<file path="config.mk">
export PLATFORM = ihp-sg13g2
export DESIGN_NAME = seqdet
export DESIGN_NICKNAME = d
export VERILOG_FILES = /design/src/rtl/seqdet.sv
export SDC_FILE = /design/constraint.sdc
export NUM_CORES = 1
export LEC_CHECK = 0
export ABC_CLOCK_PERIOD_IN_PS = 1400
export BUFFER_PORTS_ARGS = -buffer_cell sg13g2_buf_1
export CORE_AREA = 18 18 81 84
export DETAILED_ROUTE_END_ITERATION = 12
export DIE_AREA = 0 0 99 102
export PLACE_DENSITY = 0.37
export SLEW_MARGIN = 20
export SYNTH_ARGS = -nofsm -noshare
export SYNTH_HDL_FRONTEND = slang
export SYNTH_SLANG_ARGS = --single-unit
</file>
<file path="constraint.sdc">
create_clock -name clk -period 1.4 [get_ports clk]
set_input_delay 0.14 -clock clk [delete_from_list [all_inputs] [get_ports clk]]
set_output_delay 0.14 -clock clk [all_outputs]
set_load 0.02 [all_outputs]
</file>
<file path="src/rtl/seqdet.sv">
// seqdet: serial bit-sequence detector that pulses z for one cycle per pattern match
// Ports: clk (rising-edge clock), tst_n (async active-low reset),
//        x (serial data, one bit per edge), z (registered match flag)
// Build option: define SEQDET_OVERLAP_EN for overlapping detection; by default
//        the history restarts after every match (non-overlapping detection).
module seqdet #(
  parameter int                 PAT_LEN = 5,
  parameter logic [PAT_LEN-1:0] PATTERN = 5'b10010
) (
  input  logic clk,
  input  logic tst_n,
  input  logic x,
  output logic z
);
  localparam int CW = $clog2(PAT_LEN + 1);
  logic [PAT_LEN-1:0] hist_q, hist_d, hist_n;
  logic [CW-1:0]      cnt_q, cnt_d, cnt_n;
  logic               z_q, z_d, match;
  always_comb begin
    hist_n = {hist_q[PAT_LEN-2:0], x};
    cnt_n  = (cnt_q == CW'(PAT_LEN)) ? cnt_q : cnt_q + CW'(1);
    // cnt guards against matching on reset-zero history bits
    match  = (cnt_n == CW'(PAT_LEN)) && (hist_n == PATTERN);
    z_d    = match;
`ifdef SEQDET_OVERLAP_EN
    hist_d = hist_n;
    cnt_d  = cnt_n;
`else
    hist_d = match ? '0 : hist_n;
    cnt_d  = match ? '0 : cnt_n;
`endif
  end
  always_ff @(posedge clk or negedge tst_n)
    if (!tst_n) begin
      hist_q <= '0;
      cnt_q  <= '0;
      z_q    <= 1'b0;
    end else begin
      hist_q <= hist_d;
      cnt_q  <= cnt_d;
      z_q    <= z_d;
    end
  assign z = z_q;
endmodule

</file>
<file path="ihp-sg13g2_excerpts/config.mk">
# From ihp-sg13g2/config.mk (excerpt)
# A value set with ?= is a default, which the design's own settings replace.
export DONT_USE_CELLS += \
sg13g2_lgcp_1 \
sg13g2_sighold \
sg13g2_slgcp_1 \
sg13g2_dfrbp_2
export IO_PLACER_V ?= Metal2
export IO_PLACER_H ?= Metal3
export CORE_MARGIN ?= 17.5
export PLACE_DENSITY ?= 0.65
export MIN_ROUTING_LAYER    ?= Metal2
export MAX_ROUTING_LAYER    ?= Metal5
</file>
<file path="ihp-sg13g2_excerpts/tech.lef">
# From ihp-sg13g2/lef/sg13g2_tech.lef (excerpt)
LAYER Metal2
  TYPE ROUTING ;
  DIRECTION VERTICAL ;
  PITCH 0.48 ;
  WIDTH 0.20 ;
END Metal2
LAYER Metal3
  TYPE ROUTING ;
  DIRECTION HORIZONTAL ;
  PITCH 0.42 ;
  WIDTH 0.20 ;
END Metal3
LAYER Metal4
  TYPE ROUTING ;
  DIRECTION VERTICAL ;
  PITCH 0.48 ;
  WIDTH 0.20 ;
END Metal4
LAYER Metal5
  TYPE ROUTING ;
  DIRECTION HORIZONTAL ;
  PITCH 0.42 ;
  WIDTH 0.20 ;
END Metal5
# From ihp-sg13g2/lef/sg13g2_stdcell.lef (excerpt)
SITE CoreSite
  CLASS CORE ;
  SIZE 0.48 BY 3.78 ;
END CoreSite
</file>
<file path="ihp-sg13g2_excerpts/setRC.tcl">
# From ihp-sg13g2/setRC.tcl (excerpt)
# kohm/um and pF/um, for estimates until the routed wires are extracted.
set_layer_rc -layer Metal2 -resistance 2.53519E-03 -capacitance 1.69121E-04
set_layer_rc -layer Metal3 -resistance 1.54329E-03 -capacitance 1.82832E-04
set_layer_rc -layer Metal4 -resistance 6.31424E-04 -capacitance 1.66454E-04
set_layer_rc -layer Metal5 -resistance 6.84051E-04 -capacitance 8.57431E-05
set_wire_rc -signal -resistance 2.07259E-03 -capacitance 1.73072E-04
set_wire_rc -clock -resistance 2.48603E-03 -capacitance 1.44812E-04
</file>
<file path="ihp-sg13g2_excerpts/cells.lib">
/* Excerpt of the cell library that the flow read, with its values unchanged. Cells: for some kinds
   of gate, the type with the most instances after synthesis of the first run. It also covers part
   of the worst setup path after layout of the first run. Delay tables are given for some arcs of
   that path, cut to the rows and columns near its slews and loads. Of an arc's conditions, only
   those that set its delay on the path are kept. Everything else is left out. */
/* ihp-sg13g2/lib/sg13g2_stdcell_typ_1p20V_25C.lib */
library (sg13g2_stdcell_typ_1p20V_25C) {
  delay_model : table_lookup;
  capacitive_load_unit (1,pf);
  leakage_power_unit : "1pW";
  time_unit : "1ns";
  voltage_unit : "1V";
  nom_temperature : 25;
  nom_voltage : 1.2;
  operating_conditions (sg13g2_stdcell_typ_1p20V_25C) {
    process : 1;
    temperature : 25;
    voltage : 1.2;
  }
  lu_table_template (TIMING_DELAY_7x7ds1) {
    variable_1 : input_net_transition;
    variable_2 : total_output_net_capacitance;
  }
  cell (sg13g2_a21oi_1) {
    area : 9.072;
    cell_leakage_power : 114.477;
    pin (Y) {
      direction : "output";
      function : "!((A1*A2)+B1)";
    }
    pin (A1) {
      direction : "input";
      capacitance : 0.00301392;
    }
    pin (A2) {
      direction : "input";
      capacitance : 0.00304949;
    }
    pin (B1) {
      direction : "input";
      capacitance : 0.00287829;
    }
  }
  cell (sg13g2_a221oi_1) {
    area : 14.5152;
    pin (Y) {
      direction : "output";
      function : "!((A1*A2)+(B1*B2)+C1)";
      timing () {
        related_pin : "A1";
        timing_sense : negative_unate;
        timing_type : combinational;
        when : "(A2 * !B1 * !B2 * !C1)";
        cell_fall (TIMING_DELAY_7x7ds1) {
          index_1 ("0.174, 0.3294");
          index_2 ("0.001, 0.0234");
          values ( \
            "0.111719, 0.232021", \
            "0.147314, 0.294523" \
          );
        }
      }
    }
    pin (A1) {
      direction : "input";
      capacitance : 0.00296655;
    }
    pin (A2) {
      direction : "input";
      capacitance : 0.00300247;
    }
    pin (B1) {
      direction : "input";
      capacitance : 0.00292453;
    }
    pin (B2) {
      direction : "input";
      capacitance : 0.00302059;
    }
    pin (C1) {
      direction : "input";
      capacitance : 0.0028559;
    }
  }
  cell (sg13g2_and2_1) {
    area : 9.072;
    cell_leakage_power : 137.61;
    pin (X) {
      direction : "output";
      function : "(A*B)";
    }
    pin (A) {
      direction : "input";
      capacitance : 0.00254256;
    }
    pin (B) {
      direction : "input";
      capacitance : 0.00253612;
    }
  }
  cell (sg13g2_dfrbpq_1) {
    area : 48.9888;
    cell_leakage_power : 510.516;
    pin (Q) {
      direction : "output";
      function : "IQ";
      timing () {
        related_pin : "CLK";
        timing_sense : non_unate;
        timing_type : rising_edge;
        cell_rise (TIMING_DELAY_7x7ds1) {
          index_1 ("0.0186, 0.0966");
          index_2 ("0.001, 0.0234");
          values ( \
            "0.156312, 0.221556", \
            "0.193883, 0.259702" \
          );
        }
      }
    }
    pin (CLK) {
      direction : "input";
      capacitance : 0.00276968;
    }
    pin (D) {
      direction : "input";
      capacitance : 0.00141962;
    }
    pin (RESET_B) {
      direction : "input";
      capacitance : 0.00508666;
    }
    ff (IQ,IQN) {
      clear : "RESET_B'";
      clocked_on : "CLK";
      next_state : "D";
    }
  }
  cell (sg13g2_inv_2) {
    area : 7.2576;
    pin (Y) {
      direction : "output";
      function : "!(A)";
      timing () {
        related_pin : "A";
        timing_sense : negative_unate;
        timing_type : combinational;
        cell_fall (TIMING_DELAY_7x7ds1) {
          index_1 ("0.0186, 0.0966, 0.174");
          index_2 ("0.001, 0.0468");
          values ( \
            "0.0173028, 0.0716669", \
            "0.0342181, 0.117249", \
            "0.0429622, 0.15119" \
          );
        }
      }
    }
    pin (A) {
      direction : "input";
      capacitance : 0.00567488;
    }
  }
  cell (sg13g2_nor4_2) {
    area : 21.7728;
    pin (Y) {
      direction : "output";
      function : "!(A+B+C+D)";
      timing () {
        related_pin : "A";
        timing_sense : negative_unate;
        timing_type : combinational;
        cell_rise (TIMING_DELAY_7x7ds1) {
          index_1 ("0.0186, 0.0966");
          index_2 ("0.001, 0.0468, 0.078");
          values ( \
            "0.111204, 0.386114, 0.570494", \
            "0.13666, 0.41212, 0.597162" \
          );
        }
      }
    }
    pin (A) {
      direction : "input";
      capacitance : 0.00575888;
    }
    pin (B) {
      direction : "input";
      capacitance : 0.00571716;
    }
    pin (C) {
      direction : "input";
      capacitance : 0.00567206;
    }
    pin (D) {
      direction : "input";
      capacitance : 0.00553397;
    }
  }
}
</file>
# Word-level counts from Yosys, hierarchy flattened
# Index checks and enable logic that the tools add are counted.
# op_classes
addsub	1
mul	0
div	0
n_lt_le_gt_ge	0
n_eq_ne	3
shifts	0
n_mux	3
bitwise	0
reduce_logical	1
# op_table
operator	n
$eq A3 B3 Y1 const B	2
$mux W3	2
$eq A5 B5 Y1 const B	1
$mux W4	1
$add A3 B1 Y3 const B	1
$logic_and A1 B1 Y1	1
# word_totals
regBits	8
latch_bits	0
mem_bits_rw	0
mem_bits_ro	0
out_inout_bits	1
wordCells	11
memories	0

# Logic depth before layout (Yosys ltp)
# Gate-level depths: netlist of the first run.
# logic_depth
depth_word	5
mapped_depth	3
mapped_depth_nobuf	3

# Worst setup path before layout of the first run
# Ideal clock, no wire load.
# synth_timing
kind	reg-to-reg
start	reg hist_q[3]
end	reg cnt_q[2]
arrival_time_ns	0.472
setup_slack_ns	0.788
path_stages_with_launch	4
cell_sequence	dfrbpq_1 inv_2 nor4_2 a221oi_1
# synth_between
elab_chain_cells	3
# synth_rtl
item	line	source
start: declaration	16	logic [PAT_LEN-1:0] hist_q, hist_d, hist_n;
start signal: assignment	39	hist_q <= hist_d;
$eq A5 B5 Y1	23	match = (cnt_n == CW'(PAT_LEN)) && (hist_n == PATTERN);
$logic_and A1 B1 Y1	23	
$mux W3	30	cnt_d = match ? '0 : cnt_n;
net cnt_d[2]	17	logic [CW-1:0] cnt_q, cnt_d, cnt_n;
end signal: assignment	40	cnt_q <= cnt_d;
end: declaration	17	
# The timed path passes the listed nets, and every way through them passes these cells.

# Worst setup path in the final report of the first run
# Ends and elaborated chain as after synthesis.

# Cells and area after synthesis of the first run, for the excerpt's cell types
# synth_cell_usage
cell	n	area_um2
dfrbpq_1	8	391.9
and2_1	3	27.2
a21oi_1	2	18.1
nor4_2	1	21.8
a221oi_1	1	14.5
inv_2	1	7.3
types not in the excerpt (6)	8	68.9
all cells	24	549.7

# Cell delays on the worst setup path of the routed design of the first run
# With extracted wires. A load is pins plus wire; the timer also models wire resistance, so a delay can differ from the table's value at that load.
# layout_path_start
kind	reg-to-reg
launch_clk_at_ns	0.1515
# layout_arcs
cell	pins	edge_in_out	input_wire_delay_ns	input_transition_ns	fanout	load_cap_pF	cell_delay_ns	t_out_ns
dfrbpq_1	CLK to Q	rise to rise	0.0000	0.0437	1	0.0071	0.1862	0.3377
inv_2	A to Y	rise to fall	0.0001	0.0392	1	0.0068	0.0296	0.3674
nor4_2	A to Y	fall to rise	0.0001	0.0196	4	0.0186	0.2170	0.5845
a221oi_1	A1 to Y	rise to fall	0.0002	0.2078	1	0.0021	0.1258	0.7105
# layout_capture
arrival_time_ns	0.7105
required_time_ns	1.4205
setup_slack_ns	0.7100

==> results of run 1 <==
[final cells by class]
class,instances,area (µm²),share of cell area [%]
multi-input combinational,13,139.7,23.33
timing repair buffer,3,21.77,3.636
clock buffer,3,27.22,4.545
inverter,3,18.14,3.030
sequential,8,391.9,65.45
[path summary, 6_finish.rpt]
check | startpoint | end | slack, ns | cells past startpoint
setup / recovery | hist_q[3] | cnt_q[2] | 0.71 | 3
hold / removal | x | hist_q[0] | 0.09 | 1
setup reg to reg | hist_q[3] | cnt_q[2] | 0.71 | 3
hold reg to reg | hist_q[2] | hist_q[3] | 0.22 | 0
max in group asynchronous | tst_n | hist_q[2] | 1.04 | 1
min in group asynchronous | tst_n | cnt_q[2] | 0.34 | 1
[flip-flops by register name (all words and copies together) (netlist names)]
signal  count
cnt_q       3
hist_q      4
z           1
[cells by family after synthesis]
kind of cell    count (synthesis)  share of synthesized area (%)
buf+inv                         3                          3.301
flops                           8                          71.29
compound gates                  5                          9.565
simple gates                    8                          15.84
[worst max-delay path: stages (launching register included)]
cell and delay [ns]:
sg13g2_dfrbpq_1 0.19, sg13g2_inv_2 0.03, sg13g2_nor4_2 0.22, sg13g2_a221oi_1 0.13
[metal layers]
| metal | share of wire [%] | wire length (µm) |
|---|---|---|
| Metal2 | 43 | 317 |
| Metal3 | 57 | 416 |
| Metal4 | 0.14 | 1 |
| Metal5 | 0 | 0 |
[placed cells by master, fill, tap and decap left out]
cell,Yosys,final
sg13g2_a221oi_1,1,1
sg13g2_nor4_2,1,1
sg13g2_inv_2,1,1
sg13g2_o21ai_1,1,1
sg13g2_buf_1,0,3
sg13g2_nor2_1,1,1
sg13g2_a22oi_1,1,1
sg13g2_nor2b_2,1,1
sg13g2_a21oi_1,2,2
sg13g2_inv_1,2,2
sg13g2_dfrbpq_1,8,8
sg13g2_nand2b_1,2,2
sg13g2_buf_2,0,3
sg13g2_and2_1,3,3
[report_power, final]
| group | internal (mW) | switching, mW |
|---|---|---|
| Sequential | 0.370 | 0.0328 |
| Clock | 0.0423 | 0.0473 |
| Combinational | 0.0441 | 0.0308 |
| Total | 0.456 | 0.111 |
==> results by stage, run 1 <==
GRT:
- For this run, the total global-route usage over all layers was measured as ~1.3%.
- The total overflow left after global routing is 0.
- The number of global-route vias before repair is 214.
- The maximum number of pins on one net before global-route repair is 9.
- Metal2 is the most crowded layer.
- Global routing consumed, on the Metal2 layer, 2.680% of the routing resources.
- The first global-routing pass estimated about 1.3 mm of wire.
- The number of antenna violations at the first check in global routing came to 0.
- Global routing consumed, on the Metal4 layer, 0% of the routing resources.
- The Metal3 demand-to-capacity share in global routing is 2.564%.

Routing:
- After detailed routing, the number of remaining DRC violations is 0.
- The final wirelength is approximately 740 µm.
- The average wire per standard cell is 24.50 µm.
- The first-pass detailed-route iteration total is 2.
- The count of routing violations after the opening detailed-route iteration is 20.
- Once detail routing completed, the nets flagged for antenna violations numbered 0.
- The mean number of vias per cell is roughly 6.6.
- Across all layers, the routed design uses just under 200 vias.

Timing:
- The final period demand of the worst path is around 0.69 ns.
- Setup violations remaining at the end of the flow were counted as 0.
- The number of hold-slack violations in the final timing report is 0.
- The number of max-fanout violations in the final report is 0.
- The worst clock skew on the final layout is between 0.002 and 0.0025 ns.
- The post-route worst hold slack is roughly 0.092 ns.
- For the pin with the worst max-slew slack, the measured transition is around 0.22 ns.
- The setup TNS is 0 ns.
- The worst path uses between 40% and 50% of the clock period.
- The least setup slack across all paths after layout is 0.7100 ns.
- Headroom to the max-slew limit came out at 91.07%.
- The maximum frequency from static timing analysis is around 1400 MHz.
- Setup repair after global routing left no endpoint under its margin.
- The max-slew violation count is 0.

Layout:
- The antenna diode count is 0.
- Once layout is complete, the cells apart from fillers number 30.
- With fillers left out, the area of the finished cells amounts to around 600 µm².
- Relative to the synthesized area, the layout overhead comes to 8.911%.
- The number of fill cells is 299.
- In the final layout, the share of cells above drive strength 1 is around 20%.
- Cells fill 14.93% of the core in the end.
- The net count of the finished layout is 35.

Floorplanning:
- During I/O placement, the number of pins put on the boundary was 4.
- During tapcell insertion the tool placed 0 well taps.
- The die width is around 99 µm.
- The effective utilization at floorplan is a little over an eighth.
- The floorplan has 17 rows.
- The die outline area is 0.01010 mm².
- The floorplan step set the die height to a little over 100 µm.
- The floorplan core area is approximately 0.0040 mm².

Synth:
- After synthesis, the cell types taking the most area are sg13g2_dfrbpq_1 71%, sg13g2_and2_1 5.0%, sg13g2_nor4_2 4.0%.
- In this run, synthesis produced a sequential element count of 8.
- Counting distinct cell types in the post-synthesis netlist gives 12.
- The share of the synthesized area in the top cell type is 71.29%.
- The mapped cell area is approximately 550 µm².
- Summing the sequential cell areas from Yosys gives between 70% and 80% of the chip area.
- The yosys synthesis warning count is 1.
- In the synthesized netlist, the cells that appear most often are 8 x sg13g2_dfrbpq_1, 3 x sg13g2_and2_1, 2 x sg13g2_a21oi_1, 2 x sg13g2_inv_1, 2 x sg13g2_nand2b_1.
- Yosys instantiated no cell more often than sg13g2_dfrbpq_1.
- In the synthesized netlist, the number of instances is 24.
- The most frequently used flop master after synthesis is sg13g2_dfrbpq_1.
- The post-synthesis area per instance is 22.91 µm².
- The net count after synthesis is 27.
- The post-synthesis cell type with the largest combined area is sg13g2_dfrbpq_1.

Power:
- Total power for the finished layout comes to roughly 0.57 mW.
- The power density relative to cell area is between 900 and 1000 mW/mm².
- The analysis attributes to cell leakage a power of 213.5 nW.
- The maximum vdd ir drop is 3.095 mV.

Placed design:
- The final RePlAce weighted congestion is ~0.45.
- The post-place setup slack is ~0.7 ns.
- The cell area after placement is ~570 µm².
- Port buffering added 3 buffers.
- After legalization and detailed placement, the total HPWL measured 526 µm.
- The number of cells after detailed placement is 27.

Critical path:
- The type of element capturing the critical path is a flop.
- Data on the critical path is required at its endpoint by approximately 1.4 ns.
- In this run the worst path has a maximum fanout of 4.
- Data on the critical path arrives at its endpoint at between 0.7 and 0.8 ns.
- The kind of start point of the critical path is a flop.
- The type of the worst setup path is reg -> reg.

Clock network:
- The post-cts resize count is 0.
- After clock tree synthesis, the setup repair step added 0 buffers.
- The clock input transition at the sequential cells of the worst setup and hold paths is approximately 0.05 ns.
- For this design, the CTS-stage hold fixing added 0 buffers.
- The tree is rooted in a sg13g2_buf_2.
- Counting the buffers created by CTS gives 3.
- The maximum clock insertion buffer count is 2.
- The clock insertion delay at the later pin of the skew report is roughly 0.15 ns.
- TritonCTS built the clock tree.
- The clock sink total is 8.
- The number of levels the H-tree was split into is 1.

Worst hold path:
- The type of the most critical hold path is in -> reg.

Flow run:
- The tool flagged a number of max-cap violations equal to 0.

Run status:
- The flow ran to the end, and the final reports show no timing, DRC or antenna violations.
Note: power is estimated with default switching activity, not from simulation.
==> run 2: changes to the inputs <==
Settings changed: ABC_CLOCK_PERIOD_IN_PS 1400 to 800.
Clock period 1.4 ns to 0.8 ns, I/O delays scaled along.
==> run 2 against run 1 <==
Via count is 10% lower. Critical endpoint unchanged. Largest power group unchanged. Global-route usage shrank 0.19 points. Largest cell class unchanged. Sequential power up 74%.
==> results by stage, run 2 (same netlist as run 1, synthesis figures left out) <==
Layout:
- The antenna diode count is 0 (unchanged).
- The final instance area is 598.8 µm² (unchanged).
- Most used cells in the layout excluding fill and tap cells: 8 x sg13g2_dfrbpq_1, 3 x sg13g2_and2_1, 3 x sg13g2_buf_2, 3 x sg13g2_buf_1 (unchanged).
- The post-route non-filler standard cell count came to 30 (unchanged).
- The area added between synthesis and finish is 8.911% (unchanged).
- The share of post-route cells with drive strength above 1 was 20.00% (unchanged).
- The number of flip-flops in the largest register is 4 (unchanged).
- The number of nets in the finished design is 35 (unchanged).
- The commonest non-fill, non-tap cell in the layout is sg13g2_dfrbpq_1 (unchanged).
- The register with the most flip-flops is hist_q (unchanged).

Critical path:
- Crit-path cells: inv_2, nor4_2, a221oi_1 (unchanged).
- The biggest fanout along the worst timing path is 4 (unchanged).
- The type of element capturing the critical path is a flop (unchanged).
- The kind of start point of the critical path is a flop (unchanged).
- The reg-to-reg startpoint was hist_q[3] (unchanged).
- The maximum single-stage delay on the critical path came to 0.23 ns (was 0.22 ns).
- The depth of the worst register-to-register path is 3 (unchanged).
- The cell at the slowest stage of the critical path was sg13g2_nor4_2 (unchanged).
- The type of the worst setup path is reg -> reg (unchanged).
- The endpoint of the lowest-slack register-to-register path is cnt_q[2] (unchanged).
- The cell family with the largest share of critical-path delay was simple AND/OR/NAND/NOR gates (unchanged).
- The required time of the critical path is 0.82 ns (was 1.42 ns).
- The buffers plus inverters on the worst setup path came to 1 (unchanged).
- The arrival time at the worst endpoint is 0.71 ns (about the same).
- The setup slack of the worst register-to-register path was 0.10 ns (was 0.71 ns).

Clock network:
- The clock insertion delay at the later pin of the skew report is 0.15 ns (about the same).
- The post-CTS setup buffer count is 0 (unchanged).
- The post-cts resize count is 0 (unchanged).
- The maximum clock insertion buffer count is 2 (unchanged).
- The clock tree root driver cell is sg13g2_buf_2 (unchanged).
- The total of hold buffers inserted after clock tree synthesis is 0 (unchanged).
- The total clock buffers created by CTS is 3 (unchanged).
- The clock input transition at the sequential cells of the worst setup and hold paths is 0.05 ns (about the same).
- The clock sink total is 8 (unchanged).
- The clock tree from TritonCTS is built (unchanged).
- The number of levels the H-tree was split into is 1 (unchanged).

Floorplanning:
- The effective utilization at floorplan is 13.71% (unchanged).
- The floorplan core area is 0.004010 mm² (unchanged).
- The row count is 17 (unchanged).
- The die outline area came to 0.01010 mm² (unchanged).
- The number of placed I/O pins came to 4 (unchanged).
- The number of tap cells inserted is 0 (unchanged).
- The die width came to 99 µm (unchanged).
- The overall die height came to 102 µm (unchanged).

Power:
- The portion of total power attributed to combinational logic is 13.3% (was 13.2%).
- The maximum vdd ir drop is 2.824 mV (was 3.095 mV).
- The power share of the clock group was 15.6% (was 15.8%).
- The internal power component is 0.7984 mW (was 0.4564 mW).
- The leakage component of the power is 213.5 nW (unchanged).
- The switching power of the nets is 0.1891 mW (was 0.1109 mW).
- The part of the total power dissipated in sequential elements is 71.1% (was 71.0%).
- The switching share of power is 19.14% (was 19.54%).
- The power density relative to cell area is 1650 mW/mm² (was 947.7 mW/mm²).

GRT:
- The sum of overflow across all layers after global routing came to 0 (unchanged).
- The number of antenna violations at the first check in global routing was 0 (unchanged).
- The number of global-route vias before repair is 183 (was 214).
- The maximum number of pins on one net before global-route repair is 9 (unchanged).
- The wire length of the first global-routing pass came to 1.080 mm (was 1.281 mm).
- The total global-route track usage came to 1.126% (was 1.314%).

Timing:
- The final count of negative-setup-slack endpoints is 0 (unchanged).
- The slew of the pin with the lowest slew margin came to 0.2236 ns (was 0.2240 ns).
- The setup TNS is 0 ns (unchanged).
- The max-slew violation count came to 0 (unchanged).
- The least setup slack across all paths after layout is 0.1021 ns (was 0.7100 ns).
- The final period demand of the worst path is 0.6979 ns (was 0.6900 ns).
- Setup repair after global routing missed its margin: false (unchanged).
- The worst clock skew on the final layout is 0.007554 ns (was 0.002169 ns).
- The worst-case headroom to the max-slew limit came to 91.08% (was 91.07%).
- The share of the clock period used by the worst path is 87.23% (was 49.28%).
- The number of max-fanout violations in the final report is 0 (unchanged).
- The maximum frequency from static timing analysis is 1433 MHz (was 1449 MHz).
- The number of hold-slack violations in the final timing report came to 0 (unchanged).
- The post-route worst hold slack is 0.04003 ns (was 0.09196 ns).

Routing:
- The total length of routed Metal4 wires was 0 µm (was 1 µm).
- The first-pass detailed-route iteration total is 2 (unchanged).
- The mean number of vias per cell is 5.900 (was 6.567).
- The remaining number of nets flagged by the antenna check after routing is 0 (unchanged).
- The count of routing violations after the opening detailed-route iteration is 17 (was 20).
- The Metal2 layer wirelength in the final routing is 285 µm (was 317 µm).
- The average wire per standard cell came to 23.33 µm (was 24.50 µm).
- The final wirelength is 700 µm (was 735 µm).
- The routed length on Metal3 is 414 µm (was 416 µm).
- The via total after detailed routing is 177 (was 197).
- The DRC violation count after routing came to 0 (unchanged).

Flow run:
- The number of max-cap violations is 0 (unchanged).

Placed design:
- The sum of net half-perimeters after detailed placement is 497.2 µm (was 526 µm).
- The cell area after placement is 571.5 µm² (unchanged).
- The post-place setup slack is 0.09464 ns (was 0.7030 ns).
- The number of cells after detailed placement is 27 (unchanged).
- The number of port buffers is 3 (unchanged).
- The final RePlAce weighted congestion is 0.4508 (was 0.4510).

Worst hold path:
- The depth of the worst hold-timing path was 1 (unchanged).
- The type of the most critical hold path is in -> reg (unchanged).
- The endpoint with the worst hold slack is hist_q[0] (unchanged).
- The startpoint of the most critical hold path was x (unchanged).

Run status:
- Result of the run: completed (unchanged).
-- run 2: through the flow --
stage,util [%],power (mW)
floorplan,-,0.8052
global placement,14.25,0.8419
detailed placement,14.25,0.8404
CTS,14.93,1.000
global route,14.93,1.037
finish,14.93,0.9877
-- run 2: power groups by stage --
stage	registers [mW]	logic (mW)	clock network, mW
3_3_place_gp	0.712	0.130	0
5_1_grt	0.713	0.151	0.173
4_1_cts	0.705	0.134	0.161
2_1_floorplan	0.695	0.110	0
3_5_place_dp	0.711	0.130	0
6_report	0.702	0.132	0.154
-- run 2: area by class of cell --
cell class                 count  area [µm²]
fill                         303        3411
sequential                     8       391.9
multi-input combinational     13       139.7
clock buffer                   3       27.22
timing repair buffer           3       21.77
inverter                       3       18.14
-- run 2: worst reg2reg max path: cells and delay by family (launching register included) --
family | cells | stage delay, ns
flip-flops | 1 | 0.18
buffers and inverters | 1 | 0.03
AND/OR/NAND/NOR | 1 | 0.23
AO/OA/AOI/OAI | 1 | 0.13
-- run 2: worst max path at each step --
stage	start	end	slack, ns	depth (start not counted)
floorplan	hist_q[3]	cnt_q[2]	0.19	3
global placement	hist_q[3]	cnt_q[2]	0.09	3
detailed placement	hist_q[3]	cnt_q[2]	0.09	3
CTS	hist_q[3]	cnt_q[2]	0.09	3
global route	hist_q[3]	cnt_q[2]	0.03	3
finish	hist_q[3]	cnt_q[2]	0.10	3
-- run 2: layer usage --
| layer | part of all wire [%] | GRT usage, % |
|---|---|---|
| Metal4 | 0 | 0 |
| Metal5 | 0 | 0 |
| Metal3 | 59 | 2.713 |
| Metal2 | 41 | 1.646 |
==> run 3: changes to the inputs <==
Settings changed: CORE_AREA 18 18 81 84 to 20 20 83 86, CTS_CLUSTER_DIAMETER from default to 150, DIE_AREA 0 0 99 102 to 0 0 103 106.
==> run 3 against run 2 <==
Worst hold slack got worse by 0.0040 ns. Global-route usage barely moved. Highest routed layer unchanged. Sequential share of layout area did not move. Worst setup slack got worse by 0.012 ns. Wire length rose by 3.0%. Largest power group unchanged.
==> results by stage, run 3 (same netlist as run 1, synthesis figures left out) <==
Run status:
- Result of the run: completed (unchanged).

Power:
- The part of the total power dissipated in sequential elements was 70.6% (was 71.1%).
- The maximum vdd ir drop is 5.060 mV (was 2.824 mV).
- The internal power component came to 0.7988 mW (was 0.7984 mW).
- The leakage component of the power is 199.6 nW (was 213.5 nW).
- The total chip power is 0.9897 mW (was 0.9877 mW).
- The switching share of power is 19.27% (was 19.14%).
- The power share of the clock group is 15.4% (was 15.6%).
- The switching power of the nets was 0.1907 mW (was 0.1891 mW).
- The portion of total power attributed to combinational logic is 14.0% (was 13.3%).
- The power density relative to cell area came to 1653 mW/mm² (was 1650 mW/mm²).

Flow run:
- The number of max-cap violations is 0 (unchanged).

Timing:
- The final count of negative-setup-slack endpoints is 0 (unchanged).
- The least setup slack across all paths after layout was 0.08998 ns (was 0.1021 ns).
- Setup repair after global routing missed its margin: false (unchanged).
- The setup TNS came to 0 ns (unchanged).
- The slew of the pin with the lowest slew margin came to 0.2169 ns (was 0.2236 ns).
- The worst clock skew on the final layout is 0.002648 ns (was 0.007554 ns).
- The share of the clock period used by the worst path came to 88.75% (was 87.23%).
- The number of max-fanout violations in the final report was 0 (unchanged).
- The maximum frequency from static timing analysis is 1408 MHz (was 1433 MHz).
- The worst-case headroom to the max-slew limit is 91.35% (was 91.08%).
- The final period demand of the worst path is 0.7100 ns (was 0.6979 ns).
- The max-slew violation count was 0 (unchanged).
- The post-route worst hold slack is 0.03605 ns (was 0.04003 ns).
- The number of hold-slack violations in the final timing report is 0 (unchanged).

Clock network:
- The post-cts resize count is 0 (unchanged).
- The post-CTS setup buffer count is 0 (unchanged).
- The clock tree from TritonCTS is built (unchanged).
- The total of hold buffers inserted after clock tree synthesis is 0 (unchanged).
- The clock insertion delay at the later pin of the skew report is 0.15 ns (about the same).
- The maximum clock insertion buffer count came to 2 (unchanged).
- The clock sink total came to 8 (unchanged).
- The total clock buffers created by CTS is 3 (unchanged).
- The number of levels the H-tree was split into is 1 (unchanged).
- The clock tree root driver cell is sg13g2_buf_2 (unchanged).
- The clock input transition at the sequential cells of the worst setup and hold paths is 0.05 ns (about the same).

Layout:
- The share of post-route cells with drive strength above 1 is 20.00% (unchanged).
- The number of flip-flops in the largest register came to 4 (unchanged).
- The register with the most flip-flops is hist_q (unchanged).
- Most used cells in the layout excluding fill and tap cells: 8 x sg13g2_dfrbpq_1, 3 x sg13g2_and2_1, 3 x sg13g2_buf_2, 3 x sg13g2_buf_1 (unchanged).
- The antenna diode count was 0 (unchanged).
- The post-route non-filler standard cell count is 30 (unchanged).
- The number of fill cells is 276 (was 303).
- The commonest non-fill, non-tap cell in the layout is sg13g2_dfrbpq_1 (unchanged).
- The area of combinational cells with multiple inputs came to 139.7 µm² (unchanged).
- The number of nets in the finished design was 35 (unchanged).
- The area added between synthesis and finish is 8.911% (unchanged).
- The area of all sequential standard cells came to 391.9 µm² (unchanged).

Placed design:
- The number of cells after detailed placement is 27 (unchanged).
- The number of port buffers is 3 (unchanged).
- The sum of net half-perimeters after detailed placement is 511.5 µm (was 497.2 µm).
- The post-place setup slack is 0.1209 ns (was 0.09464 ns).
- The final RePlAce weighted congestion is 0.4581 (was 0.4508).

GRT:
- The wire length of the first global-routing pass was 1.144 mm (was 1.080 mm).
- The number of antenna violations at the first check in global routing was 0 (unchanged).
- The maximum number of pins on one net before global-route repair is 9 (unchanged).
- The total global-route track usage is 1.137% (was 1.126%).
- The sum of overflow across all layers after global routing is 0 (unchanged).
- The number of global-route vias before repair is 200 (was 183).

Floorplanning:
- The floorplan core area is 0.003774 mm² (was 0.004010 mm²).
- The die outline area is 0.01092 mm² (was 0.01010 mm²).
- The number of tap cells inserted is 0 (unchanged).
- The number of placed I/O pins is 4 (unchanged).
- The effective utilization at floorplan is 14.57% (was 13.71%).
- The overall die height is 106 µm (was 102 µm).
- The row count is 16 (was 17).
- The die width is 103 µm (was 99 µm).

Critical path:
- The arrival time at the worst endpoint came to 0.72 ns (was 0.71 ns).
- The kind of start point of the critical path was a flop (unchanged).
- The biggest fanout along the worst timing path came to 4 (unchanged).
- The type of the worst setup path is reg -> reg (unchanged).
- The type of element capturing the critical path is a flop (unchanged).
- The required time of the critical path is 0.81 ns (was 0.82 ns).

Routing:
- The mean number of vias per cell is 6.333 (was 5.900).
- The count of routing violations after the opening detailed-route iteration is 5 (was 17).
- The DRC violation count after routing is 0 (unchanged).
- The via total after detailed routing was 190 (was 177).
- The average wire per standard cell is 24.03 µm (was 23.33 µm).
- The first-pass detailed-route iteration total was 2 (unchanged).
- The final wirelength is 721 µm (was 700 µm).
- The remaining number of nets flagged by the antenna check after routing was 0 (unchanged).

Worst hold path:
- The type of the most critical hold path is in -> reg (unchanged).
-- run 3: cell counts in the layout (fill, tap and decap cells not counted) --
No cell type changed its count.
-- run 3: layer usage --
metal	global-route usage, %	routed length, µm	share of wire, %
Metal2	1.839	300	42
Metal3	2.567	421	58
Metal4	0	0	0
Metal5	0	0	0
-- run 3: power groups by stage --
stage | Sequential [mW] | Clock, mW | Combinational [mW]
6_report | 0.698 | 0.152 | 0.139
2_1_floorplan | 0.695 | 0 | 0.110
3_3_place_gp | 0.703 | 0 | 0.130
4_1_cts | 0.698 | 0.156 | 0.139
3_5_place_dp | 0.704 | 0 | 0.134
5_1_grt | 0.704 | 0.171 | 0.154
-- run 3: layout make-up --
class,instances,area share (%)
inverter,3,3.030
multi-input combinational,13,23.33
sequential,8,65.45
clock buffer,3,4.545
timing repair buffer,3,3.636
-- run 3: metrics by stage --
step	util (%)	cell area (µm²)
detailed placement	15.14	571.5
floorplan	-	549.8
CTS	15.87	598.8
global route	15.87	598.8
global placement	15.14	571.5
finish	15.87	598.8
-- run 3: worst max-delay path, stage by stage, from the launching register on --
cell             delay (ns)
sg13g2_dfrbpq_1        0.18
sg13g2_inv_2           0.03
sg13g2_nor4_2          0.22
sg13g2_a221oi_1        0.14
-- run 3: final timing paths --
path,slack [ns],cells after the start,endpoint,start
hold reg to reg,0.22,0,hist_q[3],hist_q[2]
hold / removal,0.04,1,hist_q[0],x
max in group asynchronous,0.50,1,hist_q[0],tst_n
setup reg to reg,0.09,3,cnt_q[2],hist_q[3]
min in group asynchronous,0.27,1,cnt_q[1],tst_n
setup / recovery,0.09,3,cnt_q[2],hist_q[3]
